File: src/rtl/diag_matmul_stream_if.sv
// diag_matmul_stream_if: start/A/B/C stream handshakes and job status for diag_matmul_stream
// Ports: master drives start, a_valid/a_data, b_valid/b_data, c_ready; slave drives a_ready, b_ready,
//        c_valid/c_data/c_last, busy, done, ovf
interface diag_matmul_stream_if #(parameter int DATA_W = 32);
  logic start, a_valid, a_ready, b_valid, b_ready, c_valid, c_ready, c_last, busy, done, ovf;
  logic [DATA_W-1:0] a_data, b_data, c_data;
  modport master (
    output start, a_valid, a_data, b_valid, b_data, c_ready,
    input  a_ready, b_ready, c_valid, c_data, c_last, busy, done, ovf
  );
  modport slave (
    input  start, a_valid, a_data, b_valid, b_data, c_ready,
    output a_ready, b_ready, c_valid, c_data, c_last, busy, done, ovf
  );
endinterface

File: src/rtl/diag_matmul_stream.sv
// diag_matmul_stream: streams C[i][j] = A[i] * B[i][j] with fixed-point shift, saturate/wrap and ready/valid on every stream
// Ports: clk, rst_n (async active-low); bus (slave) carries start, A/B input streams, C output stream, busy/done/ovf
module diag_matmul_stream #(
  parameter int DATA_W = 32,
  parameter int ROWS   = 16,
  parameter int COLS   = 16,
  parameter int FRAC   = 0,
  parameter int SAT    = 1
) (
  input logic clk,
  input logic rst_n,
  diag_matmul_stream_if.slave bus
);
  localparam int RW = ROWS > 1 ? $clog2(ROWS) : 1;
  localparam int CW = COLS > 1 ? $clog2(COLS) : 1;
  typedef enum logic [1:0] {IDLE, LOAD_A, STREAM, DRAIN} state_t;
  state_t state_q;
  logic [RW-1:0] row_q;
  logic [CW-1:0] col_q;
  logic [DATA_W-1:0] a_buf_q [ROWS];
  logic [DATA_W-1:0] c_data_q, res_d;
  logic c_valid_q, c_last_q, done_q, ovf_q;
  logic signed [2*DATA_W-1:0] prod_d, shift_d;
  logic [DATA_W:0] top_d;
  logic ovf_d, row_end, col_end, a_hs, b_hs, c_hs;
  // Row counter doubles as the A buffer write index while loading
  always_comb begin
    prod_d  = $signed(a_buf_q[row_q]) * $signed(bus.b_data);
    shift_d = prod_d >>> FRAC;
    top_d   = shift_d[2*DATA_W-1:DATA_W-1];
    ovf_d   = !(&top_d || ~|top_d);
    res_d   = (ovf_d && SAT != 0)
            ? (shift_d[2*DATA_W-1] ? {1'b1, {(DATA_W-1){1'b0}}} : {1'b0, {(DATA_W-1){1'b1}}})
            : shift_d[DATA_W-1:0];
  end
  assign row_end     = row_q == RW'(ROWS - 1);
  assign col_end     = col_q == CW'(COLS - 1);
  assign bus.a_ready = state_q == LOAD_A;
  // One-entry output register: accept B whenever the slot is empty or draining this cycle
  assign bus.b_ready = state_q == STREAM && (!c_valid_q || bus.c_ready);
  assign a_hs        = bus.a_ready && bus.a_valid;
  assign b_hs        = bus.b_ready && bus.b_valid;
  assign c_hs        = c_valid_q && bus.c_ready;
  assign bus.c_valid = c_valid_q;
  assign bus.c_data  = c_data_q;
  assign bus.c_last  = c_last_q;
  assign bus.busy    = state_q != IDLE;
  assign bus.done    = done_q;
  assign bus.ovf     = ovf_q;
  always_ff @(posedge clk)
    if (a_hs) a_buf_q[row_q] <= bus.a_data;
  always_ff @(posedge clk or negedge rst_n)
    if (!rst_n) begin
      state_q   <= IDLE;
      row_q     <= '0;
      col_q     <= '0;
      c_data_q  <= '0;
      c_valid_q <= 1'b0;
      c_last_q  <= 1'b0;
      done_q    <= 1'b0;
      ovf_q     <= 1'b0;
    end else begin
      done_q <= 1'b0;
      case (state_q)
        IDLE: if (bus.start) begin
          state_q <= LOAD_A;
          row_q   <= '0;
          col_q   <= '0;
          ovf_q   <= 1'b0;
        end
        LOAD_A: if (a_hs) begin
          row_q <= row_end ? '0 : row_q + 1'b1;
          if (row_end) state_q <= STREAM;
        end
        STREAM: begin
          if (c_hs) c_valid_q <= 1'b0;
          if (b_hs) begin
            c_data_q  <= res_d;
            c_valid_q <= 1'b1;
            c_last_q  <= row_end && col_end;
            ovf_q     <= ovf_q | ovf_d;
            col_q     <= col_end ? '0 : col_q + 1'b1;
            if (col_end) row_q <= row_end ? '0 : row_q + 1'b1;
            if (row_end && col_end) state_q <= DRAIN;
          end
        end
        default: if (c_hs && c_last_q) begin
          c_valid_q <= 1'b0;
          c_last_q  <= 1'b0;
          done_q    <= 1'b1;
          state_q   <= IDLE;
        end
      endcase
    end
endmodule
File: src/flat_wrapper.sv
// flat-port wrapper written by rule: the top's interface ports become plain ports
module diag_matmul_stream_flat 
#(
  parameter int DATA_W = 32,
  parameter int ROWS   = 16,
  parameter int COLS   = 16,
  parameter int FRAC   = 0,
  parameter int SAT    = 1
)
  (clk, rst_n, bus_start, bus_a_valid, bus_a_data, bus_b_valid, bus_b_data, bus_c_ready, bus_a_ready, bus_b_ready, bus_c_valid, bus_c_data, bus_c_last, bus_busy, bus_done, bus_ovf);
  diag_matmul_stream_if #(.DATA_W(DATA_W)) bus_i ();
  input logic clk;
  input logic rst_n;
  input wire logic [$bits(bus_i.start)-1:0] bus_start;
  input wire logic [$bits(bus_i.a_valid)-1:0] bus_a_valid;
  input wire logic [$bits(bus_i.a_data)-1:0] bus_a_data;
  input wire logic [$bits(bus_i.b_valid)-1:0] bus_b_valid;
  input wire logic [$bits(bus_i.b_data)-1:0] bus_b_data;
  input wire logic [$bits(bus_i.c_ready)-1:0] bus_c_ready;
  output wire logic [$bits(bus_i.a_ready)-1:0] bus_a_ready;
  output wire logic [$bits(bus_i.b_ready)-1:0] bus_b_ready;
  output wire logic [$bits(bus_i.c_valid)-1:0] bus_c_valid;
  output wire logic [$bits(bus_i.c_data)-1:0] bus_c_data;
  output wire logic [$bits(bus_i.c_last)-1:0] bus_c_last;
  output wire logic [$bits(bus_i.busy)-1:0] bus_busy;
  output wire logic [$bits(bus_i.done)-1:0] bus_done;
  output wire logic [$bits(bus_i.ovf)-1:0] bus_ovf;
  assign bus_i.start = bus_start;
  assign bus_i.a_valid = bus_a_valid;
  assign bus_i.a_data = bus_a_data;
  assign bus_i.b_valid = bus_b_valid;
  assign bus_i.b_data = bus_b_data;
  assign bus_i.c_ready = bus_c_ready;
  assign bus_a_ready = bus_i.a_ready;
  assign bus_b_ready = bus_i.b_ready;
  assign bus_c_valid = bus_i.c_valid;
  assign bus_c_data = bus_i.c_data;
  assign bus_c_last = bus_i.c_last;
  assign bus_busy = bus_i.busy;
  assign bus_done = bus_i.done;
  assign bus_ovf = bus_i.ovf;
  diag_matmul_stream #(.DATA_W(DATA_W), .ROWS(ROWS), .COLS(COLS), .FRAC(FRAC), .SAT(SAT)) u_core (.clk(clk), .rst_n(rst_n), .bus(bus_i));
endmodule
File: config.mk
export PLATFORM = ihp-sg13g2
export DESIGN_NAME = diag_matmul_stream_flat
export DESIGN_NICKNAME = d
export VERILOG_FILES = /design/src/rtl/diag_matmul_stream_if.sv /design/src/rtl/diag_matmul_stream.sv /design/src/flat_wrapper.sv
export SDC_FILE = /design/constraint.sdc
export NUM_CORES = 2
export LEC_CHECK = 0
export ABC_AREA = 1
export BUFFER_PORTS_ARGS = -buffer_cell sg13g2_buf_2
export CELL_PAD_IN_SITES_DETAIL_PLACEMENT = 1
export CELL_PAD_IN_SITES_GLOBAL_PLACEMENT = 1
export CORE_MARGIN = 24
export CORE_UTILIZATION = 46
export CTS_BUF_LIST = sg13g2_buf_4 sg13g2_buf_8
export DETAILED_ROUTE_END_ITERATION = 8
export MAX_ROUTING_LAYER = Metal4
export PLACE_DENSITY_LB_ADDON = 0.12
export SYNTH_ARGS = -nofsm -noshare
export SYNTH_HDL_FRONTEND = slang
export SYNTH_SLANG_ARGS = --single-unit
File: constraint.sdc
create_clock -name clk -period 5.95 [get_ports clk]
set_input_delay 0.595 -clock clk [delete_from_list [all_inputs] [get_ports clk]]
set_output_delay 0.595 -clock clk [all_outputs]
set_load 0.05 [all_outputs]
After elaboration in Yosys (flattened, before gate mapping)
Memories as Yosys holds them, arrays and structs flattened.
Cells that the tools add are included.
Widths: inputs -> output; s select.
{ "word_totals": {"out_inout_bits": 39, "n_memories": 1, "reg_bits": 46, "mem_bits_rw": 512, "word_cells": 83} }
{ "classes": {"n_reduce_logical": 27, "mux": 31, "bitwise": 2, "eq_ne": 11, "mul": 1, "addsub": 2} }
{ "memory_table": {"columns": ["memory", "words", "word_bits", "read_ports", "rd_clocked_by_memory_dff", "write_ports", "line_no", "rtl"], "rows": [
  ["u_core.a_buf_q", 16, 32, 1, 0, 1, "diag_matmul_stream.sv:20", "logic [DATA_W-1:0] a_buf_q [ROWS];"]
]} }
{ "op_table": {"columns": ["op", "n"], "rows": [
  ["$mul 32x32->64", 1],
  ["$mux 32", 2],
  ["$reduce_and 33->1", 1],
  ["$reduce_or 33->1", 1],
  ["$mux 4", 7],
  ["$mux 2", 6],
  ["$pmux 4 s3", 1],
  ["$mux 1", 10],
  ["$reduce_and 3->1", 3],
  ["$add 4x1->4 const B", 2],
  ["$eq 4x4->1 const B", 2],
  ["$ne 2x2->1 const B", 4],
  ["$pmux 4 s2", 1],
  ["$logic_and 1x1->1", 6],
  ["$pmux 1 s2", 3],
  ["$pmux 2 s3", 1],
  ["$reduce_and 6->1", 1],
  ["$reduce_bool 2->1", 3],
  ["$reduce_and 5->1", 1],
  ["$ne 2x1->1 const B", 2],
  ["$reduce_bool 4->1", 1],
  ["$logic_not 1->1", 3],
  ["$ne 3x1->1 const B", 1],
  ["$reduce_bool 3->1", 1],
  ["9 further kinds", 10]
]} }

Logic depth before layout (Yosys ltp)
An unclocked memory read counts as a cell.
{ "depth": {"word_depth": 9, "mapped_depth": 99, "mapped_depth_nobuf": 92} }

Worst setup path before layout
No wires, ideal clock.
{ "synth_timing": {"path_kind": "reg2reg", "start": "register u_core.row_q[1]", "end": "register u_core.c_data_q[19], in the netlist u_core.bus.c_data[19]", "path_buffers": 18, "stages_incl_launch_ff": 75, "slack_ps": -138, "synth_period_minus_slack_ps": 6088, "required_ps": 5828, "arrival_ps": 5965, "path_cell_list": "dfrbpq_1 buf_16 buf_16 nor2_2 buf_16 buf_16 buf_16 buf_16 buf_16 buf_16 buf_16 buf_16 buf_16 buf_16 buf_8 buf_16 buf_4 a22oi_1 [... 39 more ...] nand2_2 nand2_2 nand2_2 nand2_2 nand2_2 nand2_2 nand2_2 nand2_2 nand2_2 xor2_1 inv_1 nor3_2 nand3_1 nand2_2 buf_8 buf_16 nand2_2 a21oi_2"} }
{ "synth_between": {"elab_chain_cells": 6} }
{ "synth_lines": {"columns": ["element", "line_no", "rtl"], "rows": [
  ["start, declared", "diag_matmul_stream.sv:18", "logic [RW-1:0] row_q;"],
  ["start signal, assigned", "diag_matmul_stream.sv:72", "row_q <= row_end ? '0 : row_q + 1'b1;"],
  ["start signal, assigned", "diag_matmul_stream.sv:83", "if (col_end) row_q <= row_end ? '0 : row_q + 1'b1;"],
  ["$mem_v2 16x32 (*)", null, null],
  ["$mul 32x32->64 (*)", "diag_matmul_stream.sv:28", "prod_d = $signed(a_buf_q[row_q]) * $signed(bus.b_data);"],
  ["$reduce_or 33->1", "diag_matmul_stream.sv:31", "ovf_d = !(&top_d || ~|top_d);"],
  ["$logic_not 1->1", "diag_matmul_stream.sv:31", null],
  ["$logic_or 1x1->1", "diag_matmul_stream.sv:31", null],
  ["$mux 32 (*)", "diag_matmul_stream.sv:33", "? (shift_d[2*DATA_W-1] ? {1'b1, {(DATA_W-1){1'b0}}} : {1'b0, {(DATA_W-1){1'b1}}})"],
  ["end signal, assigned", "diag_matmul_stream.sv:78", "c_data_q <= res_d;"],
  ["end, declared", "diag_matmul_stream.sv:21", "logic [DATA_W-1:0] c_data_q, res_d;"]
]} }
Every way passes the cells marked *; elsewhere a longest branch is shown, timed or not.
A chain may end at the register's enable or synchronous reset.

Worst setup path in the final report
Same ends and word-level chain as after synthesis.

==> impl_metrics.toml <==
[place]
place_ws_ns = -1.69
dpl-instance-area_um2 = 158000
port_buffers = 108
hpwl_um = 329000
routabilityCongestion = 0.633

[layout]
final_util_pct = 62.1
syn_to_final_growth_pct = 34.1
nFillCells = 21200
post_route_cells_drive_above_1_share_pct = 7.65
fin_nets = 15200
fin_area_um2 = 165000

[min_path]
hold_end = "u_core.a_buf_q[0][19]"
hp-class = "flop to flop"
whs_path_depth = 2
worst_hold_startpoint = "u_core.a_buf_q[0][19]"

[critical_path]
reg2reg_slack_ns = -2.51
regToRegEndpoint = "u_core.bus.c_data[19]"
crit_slowest_cell = "xnor2_1"
crit_fanout = 8
cpPeakStageDelay_ns = 0.25
rr_worst_depth = 81
arrival_ns = 8.73
cp_common_cell = "buf_1"
required_ns = 6.22
start_kind = "flop"
critPathCaptureType = "flop"
r2r_start = "u_core.row_q[1]"
crit_type = "flop to flop"

[floorplanning]
io-pin-count = 109
core_area_um2 = 266000
die_area_um2 = 319000
initial_core_util_pct = 46.3
num_rows = 136
die_x_um = 565
taps = 0
die_h_um = 565

[drt]
wl_metal4_um = 51800
drt_iter0_markers = 6963
dr.pass1.iters = 6
ant_nets = 0
wirelength_um = 458000
post_drt_wl_per_cell_um = 30.2
wl_metal2_um = 231000
drc = 0
wl_metal3_um = 175000
via_count = 90600
via_per_inst = 5.97

[outcome]
violations = "fanout limit, setup timing"
outcome = "complete, but fails checks"

[synthesis]
yosys_warnings = 1
yosysSeqAreaShare_pct = 22.3
synth.cell_area_um2 = 123000
synth_ff_type = "dfrbpq_1"
ys_ff_latch = 558
synth.avg_cell_area_um2 = 12.3
synth_cells = 9991
yosysUniqueCellTypes = 35

[sta]
tightest_slew_ns = 0.512
max_freq_mhz = 118
fin_crit_sh_pct = 142
fin_crit_ns = 8.46
maxSlewViolCount = 0
fin_ws_ns = -2.51
setup_viol = 33
hold_viol = 0
drv_fanout = 1
slew_headroom_pct = 79.6
fin_skew_ns = 0.0397
rsz0062_at_grt = "true"

[pwr]
powerDensity_nw_per_um2 = 75.5
leakage_uw = 5.20
power.total_uw = 12400
vdd_drop_max_v = 0.00463

[clock_tree]
cts_buffer_depth = 3
numCtsBuffers = 89
insertion_delay_ns = 0.41
clkTransAtPathRegs_ns = 0.04
htree_levels = 4
cts-root-buf = "buf_8"
cts_tree = "done"
cts_sinks = 558

[global_routing]
gr-total-overflow = 0
grt_pass1_wl_um = 625000
track_usage_pct = 22.4
antenna_found_initial = 0
grt_max_degree = 17
grt_pass1_vias = 85200

[flow_run]
cap_violations = 0
==> synthesized netlist by cell type, types with 6 or more instances <==
master / number / area [um2]
xor2_1: 1403 / 20400
or2_1: 6 / 54.4
o21ai_1: 642 / 5820
inv_1: 488 / 2660
buf_4: 60 / 871
nor2b_1: 261 / 2370
inv_2: 17 / 123
dfrbpq_1: 558 / 27300
buf_2: 93 / 844
nand3b_1: 14 / 178
nor2_2: 22 / 240
nand3_1: 248 / 2250
buf_16: 49 / 2220
xnor2_1: 753 / 10900
a22oi_1: 265 / 2870
a21oi_2: 38 / 552
buf_1: 307 / 2230
nor2_1: 1032 / 7490
nand2b_1: 222 / 2010
a21o_1: 410 / 5210
and2_1: 308 / 2790
nand2_2: 196 / 2130
inv_4: 6 / 65.3
nand2_1: 1911 / 13900
a21oi_1: 565 / 5130
nor3_1: 21 / 191
buf_8: 73 / 1720
==> per-stage QoR <==
stage,TNS [ns],cells,hold WS (ns)
2_1_floorplan,-1.85,10500,0.264
3_3_place_gp,-39.77,14600,0.276
3_5_place_dp,-53.80,14600,0.285
4_1_cts,-43.38,15000,0.267
5_1_grt,-94.63,15200,0.238
6_report,-74.65,15200,0.296
==> sequential cells by signal (all words and copies together) (netlist names) <==
register / cells
u_core.a_buf_q: 512
u_core.bus.c_data: 32
u_core.bus.c_last: 1
u_core.bus.c_valid: 1
u_core.bus.done: 1
u_core.bus.ovf: 1
u_core.col_q: 4
u_core.row_q: 4
u_core.state_q: 2
==> worst max path at each step <==
| stage | endpoint | cells past startpoint | slack (ns) | from |
|---|---|---|---|---|
| after detailed placement | u_core.bus.c_data[9] | 76 | -1.69 | u_core.row_q[1] |
| after global routing | u_core.bus.c_data[19] | 77 | -2.98 | u_core.row_q[0] |
| after CTS | u_core.bus.c_data[30] | 77 | -1.38 | u_core.row_q[0] |
| after global placement | u_core.bus.c_data[9] | 60 | -1.24 | u_core.row_q[1] |
| after floorplan | u_core.bus.c_data[19] | 74 | -0.06 | u_core.row_q[1] |
| final | u_core.bus.c_data[19] | 81 | -2.51 | u_core.row_q[1] |
==> timing repair <==
item	in CTS	in global routing
pin swaps	179	213
resized for setup	129	102
setup endpoints to repair	33	33
hold buffers	0	0
setup buffers	277	189
==> critical path: cells and delay by family (launching register included) <==
family,cells,cell delay [ns]
AND/OR/NAND/NOR,21,2.37
buffers and inverters,49,3.90
AO/OA/AOI/OAI,4,0.46
flip-flops,1,0.19
XOR/XNOR,7,1.38
==> cells by family after synthesis <==
kind of cell	share of synthesized area [%]
simple gates	27.5
xor+xnor	25.5
compound gates	16.0
buf+inv	8.82
flops	22.3
other cells	0.00591
==> final cells by class <==
type / instances / area, um2 / share of cell area [%]
Clock buffer: 97 / 2290 / 1.39
Inverter: 515 / 2930 / 1.78
Antenna cell: 1 / 5.44 / 0.00330
Sequential cell: 558 / 27300 / 16.6
Multi-Input combinational cell: 8333 / 85300 / 51.8
Tie cell: 512 / 3720 / 2.26
Clock inverter: 4 / 43.5 / 0.0264
Timing Repair Buffer: 5164 / 43100 / 26.2
==> per-layer routing <==
metal   track usage [%]  share of wire [%]
Metal2             41.4                 50
Metal3             23.6                 38
Metal4             2.03                 11
Metal5                -                  0
==> cell usage in the layout (no fill, tap or decap), types with 482 or more instances in the layout <==
cell and instances:
xnor2_1 753, xor2_1 1403, inv_1 482, buf_1 4549
dfrbpq_1 556, nand2_1 1855, o21ai_1 642, a21oi_1 527
tiehi 512, nor2_1 1000
==> power breakdown <==
group	switching (uW)	total [uW]	internal (uW)
clock network	1050	2250	1200
logic	2750	4790	2030
registers	84.0	5400	5320
total	3880	12400	8560
No activity file was read; power rests on OpenSTA's default activity.
